[src/rtl/packet_arbiter.sv]
// packet_arbiter: merges valid/ready streams into one, tagging the source index in the header.
// Define PACKET_ARBITER_RR_EN for round-robin; otherwise fixed priority (lowest index wins).
module packet_arbiter #(
  parameter int p_nbits   = 32,
  parameter int p_ninputs = 8
) (
  input  logic                                  clk,
  input  logic                                  reset,
  input  logic [p_ninputs-1:0]                  valid,
  output logic [p_ninputs-1:0]                  ready,
  input  logic [p_nbits-$clog2(p_ninputs)-1:0]  message_in [p_ninputs],
  output logic                                  valid_out,
  input  logic                                  ready_out,
  output logic [p_nbits-1:0]                    message_out
);

  localparam int H = $clog2(p_ninputs);
  localparam int W = p_nbits - H;

  logic         full_q, full_d;
  logic [H-1:0] hdr_q, hdr_d;
  logic [W-1:0] pay_q, pay_d;
  logic [H-1:0] ptr;

  logic [p_ninputs-1:0] grant;
  logic [H-1:0]         gidx;
  logic [H-1:0]         idx;
  logic                 found;
  logic                 can_accept;
  logic                 xfer;

`ifdef PACKET_ARBITER_RR_EN
  logic [H-1:0] ptr_q, ptr_d;

  assign ptr = ptr_q;

  always_comb begin
    ptr_d = ptr_q;
    if (xfer) ptr_d = gidx + 1'b1;
  end

  always_ff @(posedge clk) begin
    if (reset) ptr_q <= '0;
    else       ptr_q <= ptr_d;
  end
`else
  assign ptr = '0;
`endif

  // Scan upward from ptr; H-bit arithmetic wraps because p_ninputs is 2^H.
  always_comb begin
    grant = '0;
    gidx  = '0;
    idx   = '0;
    found = 1'b0;
    for (int k = 0; k < p_ninputs; k++) begin
      idx = ptr + H'(k);
      if (!found && valid[idx]) begin
        grant[idx] = 1'b1;
        gidx       = idx;
        found      = 1'b1;
      end
    end
  end

  assign can_accept = !full_q || ready_out;
  assign ready      = (can_accept && !reset) ? grant : '0;
  assign xfer       = found && can_accept && !reset;

  always_comb begin
    full_d = full_q;
    hdr_d  = hdr_q;
    pay_d  = pay_q;
    if (xfer) begin
      full_d = 1'b1;
      hdr_d  = gidx;
      pay_d  = message_in[gidx];
    end else if (ready_out) begin
      full_d = 1'b0;
    end
  end

  always_ff @(posedge clk) begin
    if (reset) begin
      full_q <= 1'b0;
      hdr_q  <= '0;
      pay_q  <= '0;
    end else begin
      full_q <= full_d;
      hdr_q  <= hdr_d;
      pay_q  <= pay_d;
    end
  end

  assign valid_out   = full_q;
  assign message_out = {hdr_q, pay_q};

endmodule

[config.mk]
export PLATFORM = asap7
export DESIGN_NAME = packet_arbiter
export DESIGN_NICKNAME = d
export VERILOG_FILES = /design/src/rtl/packet_arbiter.sv
export SDC_FILE = /design/constraint.sdc
export NUM_CORES = 1
export LEC_CHECK = 0
export BUFFER_PORTS_ARGS = -buffer_cell BUFx2_ASAP7_75t_R
export CAP_MARGIN = 20
export CORE_ASPECT_RATIO = 1.75
export CORE_UTILIZATION = 41
export CORNER = BC
export DETAILED_ROUTE_END_ITERATION = 10
export PLACE_DENSITY = 0.75
export REMOVE_ABC_BUFFERS = 1
export SLEW_MARGIN = 40
export SYNTH_ARGS = -nofsm -noshare
export SYNTH_HDL_FRONTEND = slang
export SYNTH_SLANG_ARGS = --single-unit
[constraint.sdc]
# times in ps, capacitances in fF
create_clock -name clk -period 240 [get_ports clk]
set_clock_uncertainty 5 [all_clocks]
set_input_delay 36 -clock clk [delete_from_list [all_inputs] [get_ports clk]]
set_output_delay 36 -clock clk [all_outputs]
set_load 3 [all_outputs]
==> impl_metrics.json, run 1 <==
{
  "ys.flop_type": "DFFHQNx1_ASAP7_75t_R",
  "yosys.area.top_type_share_pct": 16.7,
  "cts_tree": "built",
  "yosys-top-cells-count": "AND3x1_ASAP7_75t_R (95), AO21x1_ASAP7_75t_R (82), OA21x2_ASAP7_75t_R (71)",
  "dr.first_iter.drc_count": 113,
  "max_cap_violations": 0,
  "totalWireLength_mm": 2.17,
  "yosys.cell_types.count": 24,
  "fmaxAchievable_mhz": 4420,
  "fillCellCount": 801,
  "post-route-min-period_ps": 226,
  "clock_tree.htree_level_count": 2,
  "critPathTopFamily": "simple AND/OR/NAND/NOR gates",
  "final_hold_viol_count": 0,
  "timing.critical_path.cells": "NOR2x1 > NOR2x2 > BUFx3 > AND4x1 > BUFx2",
  "cts_post_setup_buffers_inserted": 0,
  "top_post_synthesis_cells_by_area": "DFFHQNx1_ASAP7_75t_R (17%), AND3x1_ASAP7_75t_R (14%), OA21x2_ASAP7_75t_R (13%)",
  "vdd_drop_max_uv": 3280,
  "clk_latency_ps": 41,
  "tritoncts.num_buffers": 5,
  "post-route-period-util_pct": 94.4,
  "root_buffer": "BUFx4_ASAP7_75t_R",
  "gr-usage-m2_pct": 22.7,
  "crit_path_top_delay_cell": "DFFHQNx1_ASAP7_75t_R",
  "synthArstFlopShare_pct": 0,
  "flow.area_growth_from_synthesis_pct": 41.6,
  "grt_pass1_wl_mm": 3.30,
  "placed_cells": 915,
  "required_ps": 199,
  "clock_sink_total": 33,
  "first_global_vias": 6697,
  "post_drt_via_cell_ratio": 7.32,
  "yosysSeqAreaShare_pct": 16.7,
  "syn_avg_cell_area_sq_um": 0.107,
  "multi_input_gate_area_in_the_final_layout_sq_um": 41.1,
  "fin_total_pwr_uw": 822,
  "wl_per_cell_um": 2.35,
  "gr-total-overflow": 0,
  "remaining_drc_errors": 0,
  "fin_setup_tns_ps": 0,
  "critical_path_class": "reg2out",
  "path_clk_slew_ps": 15,
  "portBuffers": 283,
  "ff_latch_area_sq_um": 9.62,
  "antenna_cells": 0,
  "grt_usage_pct": 13.2,
  "path_max_fanout": 12,
  "endpoint_kind": "primary output",
  "yosys.cell_count.top_type": "AND3x1_ASAP7_75t_R",
  "yosys_warnings": 1,
  "ios": 284,
  "post_synth_instance_area_sq_um": 57.6,
  "place.gp.congestion": 0.603,
  "drive_gt1_share_pct": 59.4,
  "slew_violations": 0,
  "powerDensity_nw_per_um2": 10100,
  "dpl.hpwl_mm": 1.77,
  "worst_ep_arrival_time_ps": 185,
  "core_area_sq_um": 137,
  "stdcell_count": 922,
  "grt.busiest_layer": "M3",
  "global_route.usage.m3_pct": 26.6,
  "via_count": 6748,
  "p_leak_nw": 54.3,
  "syn-instance-count": 541,
  "path_buf_inv": 2,
  "ant_nets": 0,
  "report.final.setup_viol": 0,
  "rsz0062_at_grt": "no",
  "globalRoutem4Util_pct": 5.64,
  "initial_utilization_pct": 42.0,
  "status": "complete, no violations",
  "whs_ps": 10.8,
  "cts_buffer_depth": 2,
  "die-width_um": 11.0,
  "maximum_number_of_pins_on_one_net_before_global_route_repair": 34,
  "kind_of_path_behind_the_tightest_hold_check": "in2reg",
  "dr.pass1.iters": 3,
  "finish.net_count": 1051,
  "timing_worst_slew_pin_value_ps": 61.1,
  "floorplan.die_area_sq_um": 194,
  "crit_path_start_kind": "register",
  "worst_path_largest_cell_delay_ps": 41,
  "relSlewSlack_pct": 80.9,
  "yosys_register_bits": 33,
  "die_height_um": 17.7,
  "floorplan.rows": 57,
  "synth_top_area_cell": "DFFHQNx1_ASAP7_75t_R"
}
[worst min-delay path, delay by kind of cell]
kind,cells,cell delay [ps]
AO/OA/AOI/OAI,1,5
buffers and inverters,1,14
AND/OR/NAND/NOR,1,13
[repair_timing]
item | in CTS | in global routing
resized for setup | 0 | 1
setup endpoints to repair | 0 | 2
hold buffers | 0 | 0
[worst paths after layout]
check,from,end,slack (ps),cells past startpoint
min reg2reg,pay_q[5]$_SDFFE_PP0P_,pay_q[5]$_SDFFE_PP0P_,39,2
max reg2reg,valid_out$_SDFFE_PP0P_,pay_q[10]$_SDFFE_PP0P_,53,5
max,valid_out$_SDFFE_PP0P_,ready[5],14,5
min,reset,hdr_q[1]$_SDFFE_PP0P_,11,3
[cells in the final DEF (no fill, tap or decap), drive strengths merged]
cell / count
OR3: 31
NAND2: 3
OAI21: 8
AOI211: 9
AO222: 10
NOR2: 5
OA21: 71
AO32: 3
INV: 41
DFFHQN: 33
OR4: 2
AO21: 82
AND4: 3
NOR3: 1
OR2: 3
AND3: 95
AND2: 15
OA211: 50
AO221: 15
BUF: 328
[area by class of cell]
class | instances | area share [%]
repair buffers | 321 | 30.7
multi-input cells | 406 | 50.4
well taps | 114 | 4.07
clock buffers | 7 | 0.858
inverters | 41 | 2.20
flip-flops and latches | 33 | 11.8
[where the power goes]
| part | internal [mW] | switching (mW) |
|---|---|---|
| Sequential | 0.237 | 0.00634 |
| Clock | 0.0653 | 0.0722 |
| Combinational | 0.255 | 0.187 |
[logic make-up after synthesis]
group | after synthesis | synth area share, %
compound gates | 248 | 46.9
simple gates | 158 | 24.3
flops | 33 | 16.7
buf+inv | 102 | 12.1
[sequential cells by signal (all words and copies together) (netlist names)]
register   flops
pay_q         29
valid_out      1
hdr_q          3
[layer usage]
metal | up-vias | routed length, um
M7 | - | 0
M6 | 0 | 0
M5 | 2 | 256
M4 | 210 | 268
M3 | 572 | 1030
M2 | 3401 | 608
M1 | 2563 | -
[metrics by stage]
step           utilization (%)  setup slack (ps)  instance area (sq um)
5_1_grt                   59.5              8.67                   81.6
6_report                  59.5              13.5                   81.6
4_1_cts                   59.5              3.64                   81.5
3_5_place_dp              59.0             -12.5                   80.8
3_3_place_gp              59.0             -8.95                   80.8
2_1_floorplan                -              -278                   52.4
Note: power is estimated with default switching activity, not from simulation.
==> run 2, diff against run 1 <==
ABC_AREA = 1   (was default)
CORE_MARGIN = 2   (was default)
CORE_UTILIZATION = 43   (was 41)
PLACE_DENSITY = 0.76   (was 0.75)
==> run 2 against run 1 <==
Effect of this change: sequential cell count unchanged; combinational power is 18% higher; clock power grew 4%; sequential share of layout area decreased by 1.6 points; global-route usage decreased by 2.9 points; synthesized cell count is 15% higher; die area increased by 40%; register-to-register slack got worse by 7 ps; largest cell class unchanged.
==> impl_metrics.json, run 2 <==
{
  "dpl.hpwl_mm": 2.07,
  "drive_gt1_share_pct": 41.6,
  "fillCellCount": 899,
  "maximum_number_of_pins_on_one_net_before_global_route_repair": 25,
  "synth_top_area_cell": "AOI21x1_ASAP7_75t_R",
  "postLayoutSetupSlackWorst_ps": 14.8,
  "yosys.cell_count.top_type": "AOI21x1_ASAP7_75t_R",
  "synthArstFlopShare_pct": 0,
  "flow.area_growth_from_synthesis_pct": 43.0,
  "post-route-period-util_pct": 93.8,
  "grt_usage_pct": 10.3,
  "post-route-min-period_ps": 225,
  "cts_post_setup_buffers_inserted": 0,
  "yosys-top-cells-count": "AOI21x1_ASAP7_75t_R (159), OAI21x1_ASAP7_75t_R (86), INVx1_ASAP7_75t_R (79)",
  "fin_total_pwr_uw": 917,
  "grt_pass1_wl_mm": 3.53,
  "slew_violations": 0,
  "yosys.cell_types.count": 23,
  "m3_wirelength_mm": 1.09,
  "clock_sink_total": 33,
  "detailed_place.area_sq_um": 93.5,
  "status": "complete, no violations",
  "ys.flop_type": "DFFHQNx1_ASAP7_75t_R",
  "first_global_vias": 6483,
  "finish.instance_area_sq_um": 94.2,
  "dr.first_iter.drc_count": 67,
  "worst_ep_arrival_time_ps": 184,
  "rsz0062_at_grt": "no",
  "gr-total-overflow": 0,
  "yosys_register_bits": 33,
  "via_count": 6687,
  "cts_tree": "built",
  "grt.busiest_layer": "M3",
  "post_drt_via_cell_ratio": 6.40,
  "globalRoutem4Util_pct": 5.10,
  "setup.worst_path.start": "valid[2]",
  "initial_utilization_pct": 43.8,
  "dr_wl_m4_um": 282,
  "max_cap_violations": 0,
  "r2r-start": "valid_out$_SDFFE_PP0P_",
  "syn_avg_cell_area_sq_um": 0.106,
  "largest_register_ffs": 29,
  "required_ps": 199,
  "yosys_warnings": 1,
  "tritoncts.num_buffers": 5,
  "root_buffer": "BUFx4_ASAP7_75t_R",
  "ant_nets": 0,
  "wl_per_cell_um": 2.27,
  "most_common_library_cell_in_the_layout_ignoring_fill_and_taps": "BUFx2_ASAP7_75t_R",
  "p_leak_nw": 54.6,
  "r2r_end": "pay_q[20]$_SDFFE_PP0P_",
  "powerDensity_nw_per_um2": 9730,
  "timing_worst_slew_pin_value_ps": 62.0,
  "report.final.setup_viol": 0,
  "gr-usage-m2_pct": 17.7,
  "floorplan.die_area_sq_um": 272,
  "clk_latency_ps": 42,
  "die_height_um": 20.4,
  "clock_tree.htree_level_count": 2,
  "cts_buffer_depth": 2,
  "m2Wirelength_um": 690,
  "global_route.usage.m3_pct": 20.3,
  "totalWireLength_mm": 2.37,
  "yosysSeqAreaShare_pct": 14.6,
  "final_hold_viol_count": 0,
  "crit_path_start_kind": "input pin",
  "critPathCapture": "ready[7]",
  "fmaxAchievable_mhz": 4440,
  "vdd_drop_max_uv": 2720,
  "portBuffers": 283,
  "top_post_synthesis_cells_by_area": "AOI21x1_ASAP7_75t_R (28%), OAI21x1_ASAP7_75t_R (15%), DFFHQNx1_ASAP7_75t_R (15%)",
  "r2r_cells": 7,
  "reg2reg_setup_slack_ps": 46,
  "critical_path_class": "in2out",
  "relSlewSlack_pct": 80.6,
  "syn-instance-count": 621,
  "endpoint_kind": "primary output",
  "place.gp.congestion": 0.550,
  "path_max_fanout": 6,
  "cts_resized": 0,
  "layout_common_cells": "BUFx2_ASAP7_75t_R (284), AOI21x1_ASAP7_75t_R (159), OAI21x1_ASAP7_75t_R (86)",
  "antenna_cells": 0,
  "finish.net_count": 1168,
  "fin_util_pct": 62.6,
  "preCtsSetupSlack_ps": -9.74,
  "core_area_sq_um": 150,
  "floorplan.rows": 60,
  "top_register": "pay_q",
  "yosys.area.top_type_share_pct": 28.2,
  "path_clk_slew_ps": 17,
  "dr.pass1.iters": 4,
  "holdBufCountCts": 0,
  "kind_of_path_behind_the_tightest_hold_check": "in2reg",
  "post_synth_instance_area_sq_um": 65.8,
  "ios": 284,
  "die-width_um": 13.4,
  "fin_setup_tns_ps": 0,
  "remaining_drc_errors": 0
}
-- run 2: power by group --
group	switching [mW]	internal, mW	leakage (nW)
clock network	0.0780	0.0654	0.511
logic	0.288	0.232	48.9
registers	0.0135	0.240	5.21
-- run 2: critical path: stages --
cell	delay, ps
BUFx2_ASAP7_75t_R	11
INVx1_ASAP7_75t_R	14
NAND3x2_ASAP7_75t_R	19
BUFx6f_ASAP7_75t_R	16
NOR3x1_ASAP7_75t_R	11
BUFx3_ASAP7_75t_R	18
NAND3x1_ASAP7_75t_R	11
BUFx3_ASAP7_75t_R	21
NOR2x1_ASAP7_75t_R	8
BUFx2_ASAP7_75t_R	19
-- run 2: per-stage QoR --
step	cells	hold slack, ps
after floorplan	572	25.7
after global placement	1038	39.0
after detailed placement	1038	39.3
after CTS	1045	9.67
after global routing	1045	9.54
final	1045	11.4
-- run 2: area by class of cell --
cell class / count / area, sq um / area share [%]
multi-input combinational: 457 / 48.8 / 51.9
clock buffer: 7 / 0.700 / 0.743
sequential: 33 / 9.62 / 10.2
timing repair buffer: 346 / 27.8 / 29.6
tap: 120 / 3.50 / 3.72
inverter: 82 / 3.69 / 3.92
-- run 2: routing by layer --
metal | vias to the layer above | share of wire, %
M1 | 2665 | -
M5 | 0 | 13
M7 | - | 0
M4 | 185 | 12
M2 | 3369 | 29
M6 | 0 | 0
M3 | 468 | 46
-- run 2: how the worst min path moves through the flow --
stage	from	endpoint	cells past startpoint
after floorplan	reset	pay_q[10]$_SDFFE_PP0P_	1
after global placement	pay_q[19]$_SDFFE_PP0P_	pay_q[19]$_SDFFE_PP0P_	2
after detailed placement	pay_q[19]$_SDFFE_PP0P_	pay_q[19]$_SDFFE_PP0P_	2
after CTS	ready_out	valid_out$_SDFFE_PP0P_	3
after global routing	ready_out	valid_out$_SDFFE_PP0P_	3
final	ready_out	valid_out$_SDFFE_PP0P_	3
-- run 2: cell families after synthesis --
group / count (synthesis) / share of synthesized area [%]
AOI/OAI and AO/OA: 289 / 49.7
DFF: 33 / 14.6
and+or+nand+nor: 168 / 24.4
buffers and inverters: 131 / 11.3
==> run 3, diff against run 2 <==
clock period = 190 ps   (was 240 ps; I/O delays follow)
==> run 3 against run 2 <==
Effect of this change: the flow now finishes with violations (setup timing); routed wire length grew 7.2%; die area is the same; global-route usage grew 0.25 points; critical path depth shrank 4; worst hold slack lost 6.3 ps; setup slack lost 26 ps; sequential power grew 26%; combinational power grew 46%; design area grew 11%; sequential cell count is the same; first-iteration DRC count grew 15%; non-clock buffer count grew 47; critical path type is now reg2out; largest cell class unchanged.
==> impl_metrics.json, run 3 (synthesis gave the netlist of run 2 again) <==
{
  "status": "finished with violations",
  "failed_checks": "setup timing",
  "critical_path_class": "reg2out",
  "m3_wirelength_mm": 1.20,
  "kind_of_path_behind_the_tightest_hold_check": "in2reg",
  "post-route-period-util_pct": 106,
  "clk_latency_ps": 42,
  "p_leak_nw": 66.0,
  "core_area_sq_um": 150,
  "hold_depth": 5,
  "final_hold_viol_count": 0,
  "drive_gt1_share_pct": 46.1,
  "crit_path_start_kind": "register",
  "endpoint_kind": "primary output",
  "report.final.setup_viol": 24,
  "top_register": "pay_q",
  "via_count": 7047,
  "ios": 284,
  "wl_per_cell_um": 2.33,
  "post-route-min-period_ps": 201,
  "portBuffers": 283,
  "antenna_cells": 0,
  "m2Wirelength_um": 708,
  "reg2reg_setup_slack_ps": -6,
  "die-width_um": 13.4,
  "post_drt_via_cell_ratio": 6.44,
  "grt_pass1_wl_mm": 3.63,
  "r2r-start": "valid_out$_SDFFE_PP0P_",
  "floorplan.rows": 60,
  "setup.worst_path.start": "valid_out$_SDFFE_PP0P_",
  "worst_path_largest_cell_delay_ps": 41,
  "dpl.hpwl_mm": 2.12,
  "largest_register_ffs": 29,
  "root_buffer": "BUFx4_ASAP7_75t_R",
  "placed_cells": 1044,
  "fin_util_pct": 69.2,
  "initial_utilization_pct": 43.8,
  "r2r_end": "pay_q[15]$_SDFFE_PP0P_",
  "relSlewSlack_pct": 78.9,
  "stdcell_count": 1094,
  "clock_tree.htree_level_count": 2,
  "dr.pass1.iters": 4,
  "critPathTopFamily": "buffers and inverters",
  "path_max_fanout": 6,
  "postLayoutSetupSlackWorst_ps": -11.4,
  "required_ps": 157,
  "crit_path_top_delay_cell": "DFFHQNx1_ASAP7_75t_R",
  "timing_worst_slew_pin_value_ps": 67.6,
  "timing.critical_path.cells": "NOR2x1 > NOR2x1 > BUFx3 > INVx2 > NOR2x1 > BUFx2",
  "place.gp.congestion": 0.559,
  "gr-total-overflow": 0,
  "finish.net_count": 1216,
  "detailed_place.area_sq_um": 94.3,
  "fillCellCount": 838,
  "tritoncts.num_buffers": 5,
  "clock_sink_total": 33,
  "number_of_gates_on_the_worst_path_with_buffers_counted": 6,
  "r2r_cells": 10,
  "path_buf_inv": 3,
  "critPathCapture": "ready[5]",
  "powerDensity_nw_per_um2": 12600,
  "first_global_vias": 6809,
  "vdd_drop_max_uv": 4810,
  "die_height_um": 20.4,
  "remaining_drc_errors": 0,
  "layout_common_cells": "BUFx2_ASAP7_75t_R (274), AOI21x1_ASAP7_75t_R (159), OAI21x1_ASAP7_75t_R (86)",
  "cts_buffer_depth": 2,
  "cts_tree": "built",
  "ant_nets": 0,
  "maximum_number_of_pins_on_one_net_before_global_route_repair": 26,
  "fin_setup_tns_ps": -101,
  "slew_violations": 0,
  "most_common_library_cell_in_the_layout_ignoring_fill_and_taps": "BUFx2_ASAP7_75t_R",
  "fmaxAchievable_mhz": 4970,
  "worst_ep_arrival_time_ps": 168,
  "cp_common_cell": "NOR2x1_ASAP7_75t_R",
  "floorplan.die_area_sq_um": 272,
  "totalWireLength_mm": 2.55,
  "path_clk_slew_ps": 19,
  "flow.area_growth_from_synthesis_pct": 58.1,
  "rsz0062_at_grt": "yes",
  "max_cap_violations": 0,
  "finish.instance_area_sq_um": 104,
  "grt_usage_pct": 10.5,
  "dr_wl_m4_um": 323,
  "dr.first_iter.drc_count": 77
}
run 3: changes by cell type in the layout (fill, tap and decap cells not counted), moves of 3 or more:
cell                 delta
INVx1_ASAP7_75t_R       -4
BUFx6f_ASAP7_75t_R     +22
BUFx3_ASAP7_75t_R      +12
NAND2x2_ASAP7_75t_R     +7
BUFx2_ASAP7_75t_R      -10
NAND2x1_ASAP7_75t_R     -7
NOR2x1_ASAP7_75t_R      -3
BUFx12f_ASAP7_75t_R    +17
BUFx4f_ASAP7_75t_R      +6
NOR2x2_ASAP7_75t_R      +3
run 3: final cells by class:
class | instances | area (sq um) | share of cell area [%]
clock buffer | 8 | 0.977 | 0.939
multi-input combinational | 457 | 49.5 | 47.6
timing repair buffer | 393 | 36.5 | 35.0
tap | 120 | 3.50 | 3.36
timing repair inverter | 1 | 0.102 | 0.0981
inverter | 82 | 3.86 | 3.71
sequential | 33 | 9.62 | 9.24
run 3: timing repair:
item / CTS / global route
pin swaps: 7 / 40
gates resized for setup: 15 / 87
setup buffers: 3 / 27
hold buffers: 0 / 0
hold endpoints to repair: 0 / 0
gates cloned: 0 / 12
endpoints found under the setup margin: 8 / 37
run 3: how the worst min path moves through the flow:
stage	end	from	slack [ps]
2_1_floorplan	pay_q[10]$_SDFFE_PP0P_	reset	18
3_5_place_dp	pay_q[5]$_SDFFE_PP0P_	pay_q[5]$_SDFFE_PP0P_	39
6_report	pay_q[3]$_SDFFE_PP0P_	message_in[32]	5
4_1_cts	pay_q[19]$_SDFFE_PP0P_	message_in[48]	4
5_1_grt	pay_q[3]$_SDFFE_PP0P_	message_in[32]	4
3_3_place_gp	pay_q[5]$_SDFFE_PP0P_	pay_q[5]$_SDFFE_PP0P_	39
run 3: worst reg2reg max path: cells and delay by family, from the launching register on:
family                 cells  stage delay [ps]
AND/OR/NAND/NOR            4               44
flip-flops                 1               42
buffers and inverters      3               49
AO/OA/AOI/OAI              3               44
run 3: power breakdown:
group	internal, mW	switching, mW	leakage, nW
Sequential	0.303	0.0174	5.21
Clock	0.124	0.102	0.783
Combinational	0.368	0.394	60.1
run 3: stage by stage:
stage	worst slack, ps	hold slack (ps)	total power [mW]
after floorplan	-691	18.2	0.819
after global placement	-42.7	38.9	0.992
after detailed placement	-46.8	38.9	0.996
after CTS	-10.6	3.72	1.22
after global routing	-17.4	4.20	1.35
final	-11.4	5.06	1.31
run 3: layer usage:
metal / track usage, % / vias up / part of all wire [%]
M3: 21.3 / 546 / 47
M7: 0 / - / 0
M2: 18.0 / 3537 / 28
M4: 5.09 / 201 / 13
M5: 7.41 / 2 / 12
M1: - / 2761 / -
M6: 0 / 0 / 0
